$ cat config.mk
export PLATFORM = ihp-sg13g2
export DESIGN_NAME = fifo_uart_tx
export DESIGN_NICKNAME = d
export VERILOG_FILES = /design/src/rtl/fifo_uart_tx.sv
export SDC_FILE = /design/constraint.sdc
export NUM_CORES = 1
export LEC_CHECK = 0
export ABC_CLOCK_PERIOD_IN_PS = 1350
export CORE_ASPECT_RATIO = 0.6
export CORE_MARGIN = 17
export CORE_UTILIZATION = 45
export CTS_CLUSTER_SIZE = 7
export DETAILED_ROUTE_END_ITERATION = 10
export DONT_BUFFER_PORTS = 1
export PLACE_DENSITY_LB_ADDON = 0.3
export RECOVER_POWER = 50
export SETUP_SLACK_MARGIN = 0.3
export SKIP_CTS_REPAIR_TIMING = 1
export SLEW_MARGIN = 15
export SYNTH_ARGS = -nofsm -noshare
export SYNTH_HDL_FRONTEND = slang
export SYNTH_SLANG_ARGS = --single-unit
$ cat constraint.sdc
create_clock -name i_clk -period 1.35 [get_ports i_clk]
set_input_delay 0.135 -clock i_clk [delete_from_list [all_inputs] [get_ports i_clk]]
set_output_delay 0.135 -clock i_clk [all_outputs]
set_load 0.05 [all_outputs]
$ cat src/rtl/fifo_uart_tx.sv
// rtl/fifo_uart_tx.sv - UART transmitter draining a FIFO, 16x oversampled baud ticks.
// Optional even-parity bit enabled by defining FIFO_UART_TX_PARITY_EN.
module fifo_uart_tx #(
  parameter int DATA_BITS  = 8,
  parameter int SB_TICKS   = 16,
  parameter int DVSR_WIDTH = 11
) (
  input  logic                  i_clk,
  input  logic                  i_reset_n,
  input  logic                  i_empty,
  input  logic [DATA_BITS-1:0]  i_r_data,
  output logic                  o_rd,
  input  logic [DVSR_WIDTH-1:0] i_dvsr,
  output logic                  o_tx,
  output logic                  o_busy
);

  localparam logic [2:0] ST_IDLE   = 3'd0;
  localparam logic [2:0] ST_START  = 3'd1;
  localparam logic [2:0] ST_DATA   = 3'd2;
  localparam logic [2:0] ST_STOP   = 3'd3;
`ifdef FIFO_UART_TX_PARITY_EN
  localparam logic [2:0] ST_PARITY = 3'd4;
`endif

  localparam int S_W = $clog2(16 * SB_TICKS);
  localparam int N_W = (DATA_BITS > 1) ? $clog2(DATA_BITS) : 1;

  logic [2:0]            state, state_next;
  logic [DVSR_WIDTH-1:0] t_cnt;
  logic                  tick;
  logic [S_W-1:0]        s_cnt, s_next;
  logic [N_W-1:0]        n_cnt, n_next;
  logic [DATA_BITS-1:0]  b_reg, b_next;
  logic                  tx_reg, tx_next;
  logic                  pop;
`ifdef FIFO_UART_TX_PARITY_EN
  logic                  par_reg, par_next;
`endif

  // Magnitude compare so a divisor lowered mid-count still wraps on the next cycle
  assign tick = (t_cnt >= i_dvsr);

  always_ff @(posedge i_clk or negedge i_reset_n) begin
    if (!i_reset_n) begin
      t_cnt <= '0;
    end else if (pop || tick) begin
      t_cnt <= '0;
    end else begin
      t_cnt <= t_cnt + DVSR_WIDTH'(1);
    end
  end

  always_ff @(posedge i_clk or negedge i_reset_n) begin
    if (!i_reset_n) begin
      state  <= ST_IDLE;
      s_cnt  <= '0;
      n_cnt  <= '0;
      b_reg  <= '0;
      tx_reg <= 1'b1;
`ifdef FIFO_UART_TX_PARITY_EN
      par_reg <= 1'b0;
`endif
    end else begin
      state  <= state_next;
      s_cnt  <= s_next;
      n_cnt  <= n_next;
      b_reg  <= b_next;
      tx_reg <= tx_next;
`ifdef FIFO_UART_TX_PARITY_EN
      par_reg <= par_next;
`endif
    end
  end

  always_comb begin
    state_next = state;
    s_next     = s_cnt;
    n_next     = n_cnt;
    b_next     = b_reg;
    tx_next    = tx_reg;
    pop        = 1'b0;
`ifdef FIFO_UART_TX_PARITY_EN
    par_next   = par_reg;
`endif
    case (state)
      ST_IDLE: begin
        tx_next = 1'b1;
        if (!i_empty) begin
          pop        = 1'b1;
          state_next = ST_START;
          s_next     = '0;
          n_next     = '0;
          b_next     = i_r_data;
          tx_next    = 1'b0;
`ifdef FIFO_UART_TX_PARITY_EN
          par_next   = ^i_r_data;
`endif
        end
      end
      ST_START: begin
        if (tick) begin
          if (s_cnt == S_W'(15)) begin
            state_next = ST_DATA;
            s_next     = '0;
            n_next     = '0;
            tx_next    = b_reg[0];
          end else begin
            s_next = s_cnt + S_W'(1);
          end
        end
      end
      ST_DATA: begin
        if (tick) begin
          if (s_cnt == S_W'(15)) begin
            s_next = '0;
            b_next = b_reg >> 1;
            if (n_cnt == N_W'(DATA_BITS - 1)) begin
`ifdef FIFO_UART_TX_PARITY_EN
              state_next = ST_PARITY;
              tx_next    = par_reg;
`else
              state_next = ST_STOP;
              tx_next    = 1'b1;
`endif
            end else begin
              n_next  = n_cnt + N_W'(1);
              tx_next = b_next[0];
            end
          end else begin
            s_next = s_cnt + S_W'(1);
          end
        end
      end
`ifdef FIFO_UART_TX_PARITY_EN
      ST_PARITY: begin
        if (tick) begin
          if (s_cnt == S_W'(15)) begin
            state_next = ST_STOP;
            s_next     = '0;
            tx_next    = 1'b1;
          end else begin
            s_next = s_cnt + S_W'(1);
          end
        end
      end
`endif
      ST_STOP: begin
        if (tick) begin
          if (s_cnt == S_W'(SB_TICKS - 1)) begin
            s_next = '0;
            // Chain straight into the next start bit when another word is waiting
            if (!i_empty) begin
              pop        = 1'b1;
              state_next = ST_START;
              n_next     = '0;
              b_next     = i_r_data;
              tx_next    = 1'b0;
`ifdef FIFO_UART_TX_PARITY_EN
              par_next   = ^i_r_data;
`endif
            end else begin
              state_next = ST_IDLE;
              tx_next    = 1'b1;
            end
          end else begin
            s_next = s_cnt + S_W'(1);
          end
        end
      end
      default: begin
        state_next = ST_IDLE;
        tx_next    = 1'b1;
      end
    endcase
  end

  // Gating by reset keeps the pop strobe low while the block is held in reset
  assign o_rd   = pop & i_reset_n;
  assign o_tx   = tx_reg;
  assign o_busy = (state != ST_IDLE);

endmodule

# Yosys cells after proc, flatten, opt, wreduce, memory -nomap -nowiden
# Cells that the tools add are included.
dict set report word_totals {
  regBits 34
  input_bits 22
  output_inout_bits 3
  wordCells 81
}
dict set report op_classes {
  n_addsub 3
  magnitude_cmp 1
  eq_ne 15
  muxes 43
  bitwise 1
  n_reduce_logical 12
}
# cell count
set ops {}
lappend ops {{2-to-1 mux 8 bit} 8}
lappend ops {{2-to-1 mux 3 bit} 16}
lappend ops {{case mux 3 bit (4 select lines)} 2}
lappend ops {{case mux 8 bit (3 select lines)} 1}
lappend ops {{inequality test 2 bit (second input constant)} 9}
lappend ops {{case mux 8 bit (2 select lines)} 1}
lappend ops {{AND reduction 8 bit} 2}
lappend ops {{2-to-1 mux 1 bit} 12}
lappend ops {{adder 11 x 1 -> 11 bit (second input constant)} 1}
lappend ops {{>= comparator 11 bit} 1}
lappend ops {{2-to-1 mux 11 bit} 1}
lappend ops {{adder 8 x 1 -> 8 bit (second input constant)} 1}
lappend ops {{== test 8 x 4 -> 1 bit (second input constant)} 1}
lappend ops {{== test 3 x 2 -> 1 bit (second input constant)} 2}
lappend ops {{AND reduction 6 bit} 1}
lappend ops {{nonzero test 3 bit} 2}
lappend ops {{AND reduction 5 bit} 1}
lappend ops {{case mux 1 bit (4 select lines)} 1}
lappend ops {{nonzero test 4 bit} 1}
lappend ops {{adder 3 x 1 -> 3 bit (second input constant)} 1}
lappend ops {{== test 3 x 1 -> 1 bit (second input constant)} 1}
lappend ops {{== test 3 bit (second input constant)} 1}
lappend ops {{zero test 3 bit} 1}
lappend ops {{AND reduction 3 bit} 1}
lappend ops {{other kinds (6)} 6}

# Depth between registers and ports, before layout
# Gate-level depths: netlist of run 1.
dict set report logic_depth {
  ltp_word 6
  mapped_depth 9
  ltp_nobuf 7
}

# Worst setup path before layout of run 1
# Ideal clock, no wire load.
dict set report synth_timing {
  path_type {register to output}
  startpoint {register t_cnt[0]}
  endpoint {output port o_rd}
  arrival_time_ns 1.418
  required_ns 1.215
  path_slack_ns -0.203
  path_stages_with_launch 9
  path_buffers 2
  cell_sequence {dfrbpq_1 > nor2b_1 > a221oi_1 > a221oi_1 > o21ai_1 > buf_4 > buf_4 > a21oi_2 > nor3_1}
}
dict set report synth_between {
  elab_chain_len 4
}
# element line_no
set synth_rtl {}
lappend synth_rtl {{start, declared} 30} ;# logic [DVSR_WIDTH-1:0] t_cnt;
lappend synth_rtl {{start signal, assigned} 50} ;# t_cnt <= t_cnt + DVSR_WIDTH'(1);
lappend synth_rtl {{>= comparator 11 bit} 42} ;# assign tick = (t_cnt >= i_dvsr);
lappend synth_rtl {{2-to-1 mux 1 bit} 149} ;# if (tick) begin
lappend synth_rtl {{case mux 1 bit (2 select lines)} 86} ;# case (state)
lappend synth_rtl {{AND 1 bit} 179} ;# assign o_rd = pop & i_reset_n;
lappend synth_rtl {{end, declared} 12} ;# output logic o_rd,
# No other way between the ends.

# Final worst setup path of run 1
dict set report layout_timing {
  startpoint {register t_cnt[2]}
  endpoint {output port o_rd}
}
# Same word-level chain as after synthesis.

==> metrics.cfg, run 1 <==
[flow_run]
maxCapViolations=0

[cts]
clock_path_buffers=2
clkTransAtPathRegs_ps=40
cts_buffers=9
clkLatencyLatePin_ps=220
htree_levels=3
cts_sinks=33
cts_tree=built
root_buffer=buf_4

[setup_path]
path_cells=inv_4, a221oi_1, a221oi_1, o21ai_1, buf_2, a21oi_2, nor3_2, buf_8
critPathArrivalTime_ps=1400
critPathMaxStageDelay_ps=210
start_kind=flip-flop
crit_fanout=5
r2r-start=t_cnt[2]$_DFF_PN0_
path_class=reg2out
cp_slowest_cell=dfrbpq_2
endpoint_kind=output port
cp.required_ps=1220
setup.worst_path.start=t_cnt[2]$_DFF_PN0_
crit_top_cell=a221oi_1

[timing]
finalHoldWorstSlack_ps=8.23
setup_viol=32
rsz0062_at_grt=true
clock_skew_ps=3.69
period_needed_ps=1530
drv_fanout=0
setup_slack_ps=-183
worst_pin_slew_ps=213
max_freq_mhz=652
drv_slew=0
relSlewSlack=0.915
hold_violations=0
fin_crit_sh=1.14

[synthesis]
synth_area_um2=3520
synthXorXnorAreaFrac=0.0536
yosysTopAreaCell=dfrbpq_1
synth_nets=249
yosysTopAreaCellShare=0.459
syn_inst=227
synth-simple-area-share=0.252
ys_top_cells_by_area=dfrbpq_1 (46%), nor2_1 (5.2%), a221oi_1 (4.9%)
synth_compound_area_frac=0.142
synth_area_per_cell_um2=15.5
synth_cell_types=28
synthMuxAreaShare=0.0309
ys_ff_latch=33
yosys_warnings=1
synth_seq_area_share=0.459
synth_comb_area_leader=simple AND/OR/NAND/NOR gates

[drt]
num_vias=1728
wl_um=6600
dr.pass1.iters=4
drtIter0Drc=83
route.layer.metal2.wl_um=3310
ant_nets=0
routedWlPerCell_um=23.2
via_per_inst=6.06
drc_errors=0
metal3_length_um=3240
wl_metal4_um=54

[global_route]
antenna_found_initial=0
gr-total-overflow=0
grt_max_degree=35
grt_pass1_vias=1822
grtUsageTotal=0.0612
grt_pass1_wl_um=10600

[layout]
diodes=0
largest_reg_flops=11
final_cell_count_no_fill=285
drive_gt1_frac=0.204
nNetsFinal=302
syn_to_final_growth_pct=19.9

[floorplan]
die_y_um=103
start_util=0.482
dieWidth_um=148
fp.dieArea_um2=15200
rows=17
ios=25
core_area_um2=7310
nWellTaps=0

[hold_path]
min_path_type=in2async

[place]
gp_congestion=0.474
dpl_worst_slack_ps=-50.9
hpwl_um=4720
place_inst=252
io_buffers=0

[power]
powerDensity_nw_per_um2=678
cellLeakagePower_nw=218
vdd_ir_drop_max_mv=7.20

[status]
violations=setup timing
outcome=finished, violations left

[power by group]
group	switching, mW	internal [mW]
sequential	0.0858	1.57
combinational	0.354	0.350
clock	0.243	0.259
[cells by family after synthesis]
| group | after synthesis |
|---|---|
| AND/OR/NAND/NOR | 98 |
| AO/OA/AOI/OAI | 45 |
| flip-flops | 33 |
| buffers and inverters | 32 |
| XOR/XNOR | 13 |
| multiplexers | 6 |
[layout make-up]
| cell class | count | area [um2] |
|---|---|---|
| fillers | 387 | 3090 |
| inverters | 25 | 142 |
| clock buffers | 9 | 131 |
| multi-input cells | 162 | 1780 |
| repair buffers | 49 | 510 |
| flip-flops and latches | 33 | 1620 |
| clock inverters | 7 | 38.1 |
[per-layer routing]
metal   global-route usage  vias up  share of wire
Metal5                   0        -              0
Metal1                   -      921              -
Metal2               0.131      791           0.50
Metal4                   0        0         0.0082
Metal3               0.115       16           0.49
[critical path, delay by kind of cell (launching register included)]
| kind | cells | cell delay, ps |
|---|---|---|
| AO/OA/AOI/OAI | 4 | 550 |
| buffers and inverters | 3 | 280 |
| flip-flops | 1 | 210 |
| AND/OR/NAND/NOR | 1 | 120 |
[final timing paths]
check,cells after the start,end,slack (ps)
min in group i_clk,2,b_reg[2]$_DFFE_PN0P_,50
min,0,b_reg[2]$_DFFE_PN0P_,8
max reg2reg,10,b_reg[7]$_DFFE_PN0P_,-130
max in group asynchronous,1,state[1]$_DFFE_PN0P_,880
max,8,o_rd,-180
min reg2reg,2,b_reg[2]$_DFFE_PN0P_,310
[placed cells by master, fill, tap and decap left out, types with 4 or more instances in the layout]
cell type / count
nor2_1: 10
xnor2_1: 8
o21ai_1: 16
nand2_1: 9
nand2_2: 4
nor2_2: 15
nor2b_1: 8
nor3_1: 8
a221oi_1: 12
and3_1: 5
dfrbpq_1: 30
inv_1: 31
nand3_1: 9
mux2_1: 6
buf_4: 10
buf_8: 7
nand4_1: 7
xor2_1: 5
nand2b_1: 8
buf_1: 31
buf_2: 8
a21oi_1: 8
[Yosys cell counts, drive strengths merged]
cell type  number
dfrbpq         33
inv            25
nor2           25
o21ai          16
nand2          13
a221oi         12
a21oi          11
nor2b          11
nor3           10
nand3           9
nand2b          8
xnor2           8
buf             7
nand4           7
and3            6
mux2            6
xor2            5
a21o            3
a22oi           3
and2            3
and4            3
or2             2
nor4            1
[per-stage QoR]
stage | power, mW | setup TNS [ps] | util | cell area (um2)
6_report | 2.86 | -2500 | 0.578 | 4220
5_1_grt | 3.02 | -6570 | 0.578 | 4220
4_1_cts | 2.71 | -678 | 0.536 | 3920
3_5_place_dp | 2.20 | -194 | 0.513 | 3750
3_3_place_gp | 2.18 | -93.6 | 0.513 | 3750
2_1_floorplan | 2.06 | 0 | - | 3560
(Power assumes the default switching activity.)
==> run 2: changes to the inputs <==
--- a/config.mk
+++ b/config.mk
@@ -15,4 +15,5 @@
 export PLACE_DENSITY_LB_ADDON = 0.3
 export RECOVER_POWER = 50
+export REMOVE_ABC_BUFFERS = 1
 export SETUP_SLACK_MARGIN = 0.3
 export SKIP_CTS_REPAIR_TIMING = 1
==> constraint.sdc (replaced) <==
create_clock -name i_clk -period 1.35 [get_ports i_clk]
set_input_delay 0.2025 -clock i_clk [delete_from_list [all_inputs] [get_ports i_clk]]
set_output_delay 0.2025 -clock i_clk [all_outputs]
set_load 0.05 [all_outputs]
==> metrics.cfg, run 2 (synthesis gave the netlist of run 1 again) <==
[floorplan]
die_y_um=103
start_util=0.482
ios=25
dieWidth_um=148
fp.dieArea_um2=15200
core_area_um2=7310
rows=17
nWellTaps=0

[status]
outcome=finished, violations left
violations=setup timing

[layout]
mostFrequentLayoutCells=inv_1 (30), dfrbpq_1 (30), buf_1 (25)
final_area_um2=4080
final_cell_count_no_fill=274
largest_reg_flops=11
drive_gt1_frac=0.153
num-fill-cells=390
nNetsFinal=291
diodes=0
syn_to_final_growth_pct=15.8

[timing]
max_freq_mhz=650
setup_tns_ps=-1740
drv_slew=0
setup_slack_ps=-189
setup_viol=30
relSlewSlack=0.912
drv_fanout=0
fin_crit_sh=1.14
clock_skew_ps=2.85
period_needed_ps=1540
hold_violations=0
worst_pin_slew_ps=221
rsz0062_at_grt=true

[setup_path]
cp.required_ps=1150
path_delay_family=compound AO/OA/AOI/OAI gates
path_cells=inv_2, a221oi_1, a221oi_1, o21ai_1, buf_8, buf_8, a21oi_2, nor3_2, buf_8
critPathArrivalTime_ps=1340
cp_slowest_cell=dfrbpq_1
rr_worst_depth=11
crit_top_cell=buf_8
path_class=reg2out
r2r-end=t_cnt[3]$_DFF_PN0_
start_kind=flip-flop
critPathMaxStageDelay_ps=190
r2r_setup_slack_ps=-110
critPathBufInv=4
endpoint_kind=output port
crit_fanout=6
r2r-start=t_cnt[3]$_DFF_PN0_

[hold_path]
min_path_type=in2async

[global_route]
grt_max_degree=35
antenna_found_initial=0
grt_pass1_vias=1760
grtUsageTotal=0.0566
gr-total-overflow=0
grt_pass1_wl_um=9890

[cts]
htree_levels=3
clkLatencyLatePin_ps=220
clkTransAtPathRegs_ps=40
cts_buffers=9
clock_path_buffers=2
cts_sinks=33
root_buffer=buf_4
cts_tree=built

[place]
hpwl_um=4620
postPlaceCellArea_um2=3750
dpl_worst_slack_ps=-98.4
io_buffers=0
place_inst=255
gp_congestion=0.436

[power]
powerDensity_nw_per_um2=689
vdd_ir_drop_max_mv=5.38
cellLeakagePower_nw=227
power.total_mw=2.81

[drt]
via_per_inst=6.04
dr.pass1.iters=4
num_vias=1654
ant_nets=0
wl_um=6120
routedWlPerCell_um=22.4
drc_errors=0
drtIter0Drc=70

[flow_run]
maxCapViolations=0

[run 2: layout make-up]
cell class | count | area (um2) | share of cell area
clock buffer | 9 | 131 | 0.0320
clock inverter | 7 | 38.1 | 0.00935
inverter | 25 | 140 | 0.0343
multi-input combinational | 162 | 1730 | 0.425
sequential | 33 | 1620 | 0.398
timing repair buffer | 38 | 415 | 0.102
[run 2: metrics by stage]
| stage | utilization | hold slack, ps |
|---|---|---|
| 2_1_floorplan | - | 270 |
| 3_3_place_gp | 0.513 | 286 |
| 3_5_place_dp | 0.513 | 292 |
| 4_1_cts | 0.536 | 82.8 |
| 5_1_grt | 0.558 | 68.5 |
| 6_report | 0.558 | 81.5 |
[run 2: routing by layer]
layer | global-route usage | up-vias | wire, um
Metal1 | - | 903 | -
Metal2 | 0.124 | 726 | 3140
Metal3 | 0.104 | 25 | 2890
Metal4 | 0 | 0 | 89
Metal5 | 0 | - | 0
[run 2: power breakdown]
| part | switching, mW | internal [mW] | total [mW] |
|---|---|---|---|
| Clock | 0.235 | 0.259 | 0.494 |
| Combinational | 0.330 | 0.342 | 0.672 |
| Sequential | 0.0770 | 1.57 | 1.64 |
[run 2: how the worst max path moves through the flow]
stage,depth (start not counted),end,slack [ps],start
5_1_grt,9,o_rd,-290,t_cnt[2]$_DFF_PN0_
4_1_cts,9,o_rd,-270,t_cnt[2]$_DFF_PN0_
3_5_place_dp,9,b_reg[5]$_DFFE_PN0P_,-100,i_dvsr[0]
3_3_place_gp,9,b_reg[4]$_DFFE_PN0P_,-60,i_dvsr[0]
6_report,9,o_rd,-190,t_cnt[2]$_DFF_PN0_
2_1_floorplan,6,o_rd,-530,i_dvsr[0]
==> run 3: changes to the inputs <==
GPL_TIMING_DRIVEN = 0   (was default)
==> metrics.cfg, run 3 (synthesis gave the netlist of run 1 again) <==
[layout]
nNetsFinal=297
syn_to_final_growth_pct=21.0
layout_commonest_cell=inv_1
drive_gt1_frac=0.204
diodes=0
num-fill-cells=362
largest_reg_flops=11
mostFrequentLayoutCells=inv_1 (30), buf_1 (29), dfrbpq_1 (23)

[timing]
clock_skew_ps=7.43
drv_slew=0
fin_crit_sh=1.24
max_freq_mhz=599
worst_pin_slew_ps=358
rsz0062_at_grt=true
setup_viol=32
hold_violations=0
relSlewSlack=0.857
setup_tns_ps=-3990
drv_fanout=0
period_needed_ps=1670
setup_slack_ps=-318

[drt]
num_vias=1722
ant_nets=0
route.layer.metal2.wl_um=3560
metal3_length_um=2790
via_per_inst=6.15
drc_errors=0
drtIter0Drc=146
wl_um=6560
wl_metal4_um=201
dr.pass1.iters=4
routedWlPerCell_um=23.4

[status]
outcome=finished, violations left
violations=setup timing

[global_route]
grt_pass1_wl_um=9250
antenna_found_initial=0
grt_max_degree=35
grtUsageTotal=0.0535
grt_pass1_vias=1621
gr-total-overflow=0

[cts]
cts_buffers=9
clock_path_buffers=2
htree_levels=3
cts_tree=built
clkTransAtPathRegs_ps=40
cts_sinks=33
clkLatencyLatePin_ps=230
root_buffer=buf_4

[place]
gp_congestion=0.436
dpl_worst_slack_ps=-635
io_buffers=0
hpwl_um=4140

[setup_path]
critPathArrivalTime_ps=1470
start_kind=flip-flop
crit_fanout=5
path_class=reg2out
r2r_setup_slack_ps=-190
cp.required_ps=1150
rr_worst_depth=11
endpoint_kind=output port

[floorplan]
start_util=0.482
dieWidth_um=148
fp.dieArea_um2=15200
nWellTaps=0
core_area_um2=7310
ios=25
die_y_um=103
rows=17

[hold_path]
min_path_type=in2async

[power]
powerDensity_nw_per_um2=663
vdd_ir_drop_max_mv=13.1
cellLeakagePower_nw=222

[flow_run]
maxCapViolations=0

## run 3: power breakdown
group          internal (mW)  total [mW]  switching [mW]
logic                  0.334       0.614           0.280
registers               1.58        1.71           0.126
clock network          0.259       0.503           0.243
total                   2.18        2.83           0.648
## run 3: worst paths after layout
check,start,endpoint
worst min-delay path,i_reset_n,t_cnt[3]$_DFF_PN0_
min in group i_clk,i_r_data[2],b_reg[2]$_DFFE_PN0P_
worst max-delay path,s_cnt[4]$_DFFE_PN0P_,o_rd
max in group asynchronous,i_reset_n,s_cnt[2]$_DFFE_PN0P_
worst min register to register,b_reg[5]$_DFFE_PN0P_,b_reg[4]$_DFFE_PN0P_
worst max register to register,t_cnt[2]$_DFF_PN0_,b_reg[5]$_DFFE_PN0P_
## run 3: worst max-delay path, stage by stage, from the launching register on
cell      delay (ps)
dfrbpq_1         210
nor4_2           180
and4_2           240
buf_8             90
and3_1           120
a21oi_2           80
nor3_2           320
## run 3: final cells by class
class                   count  area [um2]  share of cell area
inverters                  25         167              0.0392
multi-input cells         162        1750               0.410
repair buffers             43         528               0.124
clock inverters             7        38.1             0.00894
repair inverters            1        18.1             0.00426
clock buffers               9         131              0.0307
flip-flops and latches     33        1630               0.384
## run 3: stage by stage
step / power, mW / hold slack [ps] / std cells / cell area [um2] / utilization
after global routing: 2.95 / 58.4 / 280 / 4260 / 0.583
after CTS: 2.60 / 76.6 / 243 / 3660 / 0.500
after detailed placement: 2.10 / 290 / 227 / 3490 / 0.477
after global placement: 2.08 / 290 / 220 / 3440 / 0.470
final: 2.83 / 74.3 / 280 / 4260 / 0.583
after floorplan: 1.99 / 270 / 220 / 3440 / -
## run 3: metal layers
metal | track usage | part of all wire | up-vias
Metal5 | 0 | 0 | -
Metal4 | 0 | 0.031 | 0
Metal3 | 0.0947 | 0.43 | 39
Metal2 | 0.122 | 0.54 | 765
Metal1 | - | - | 918
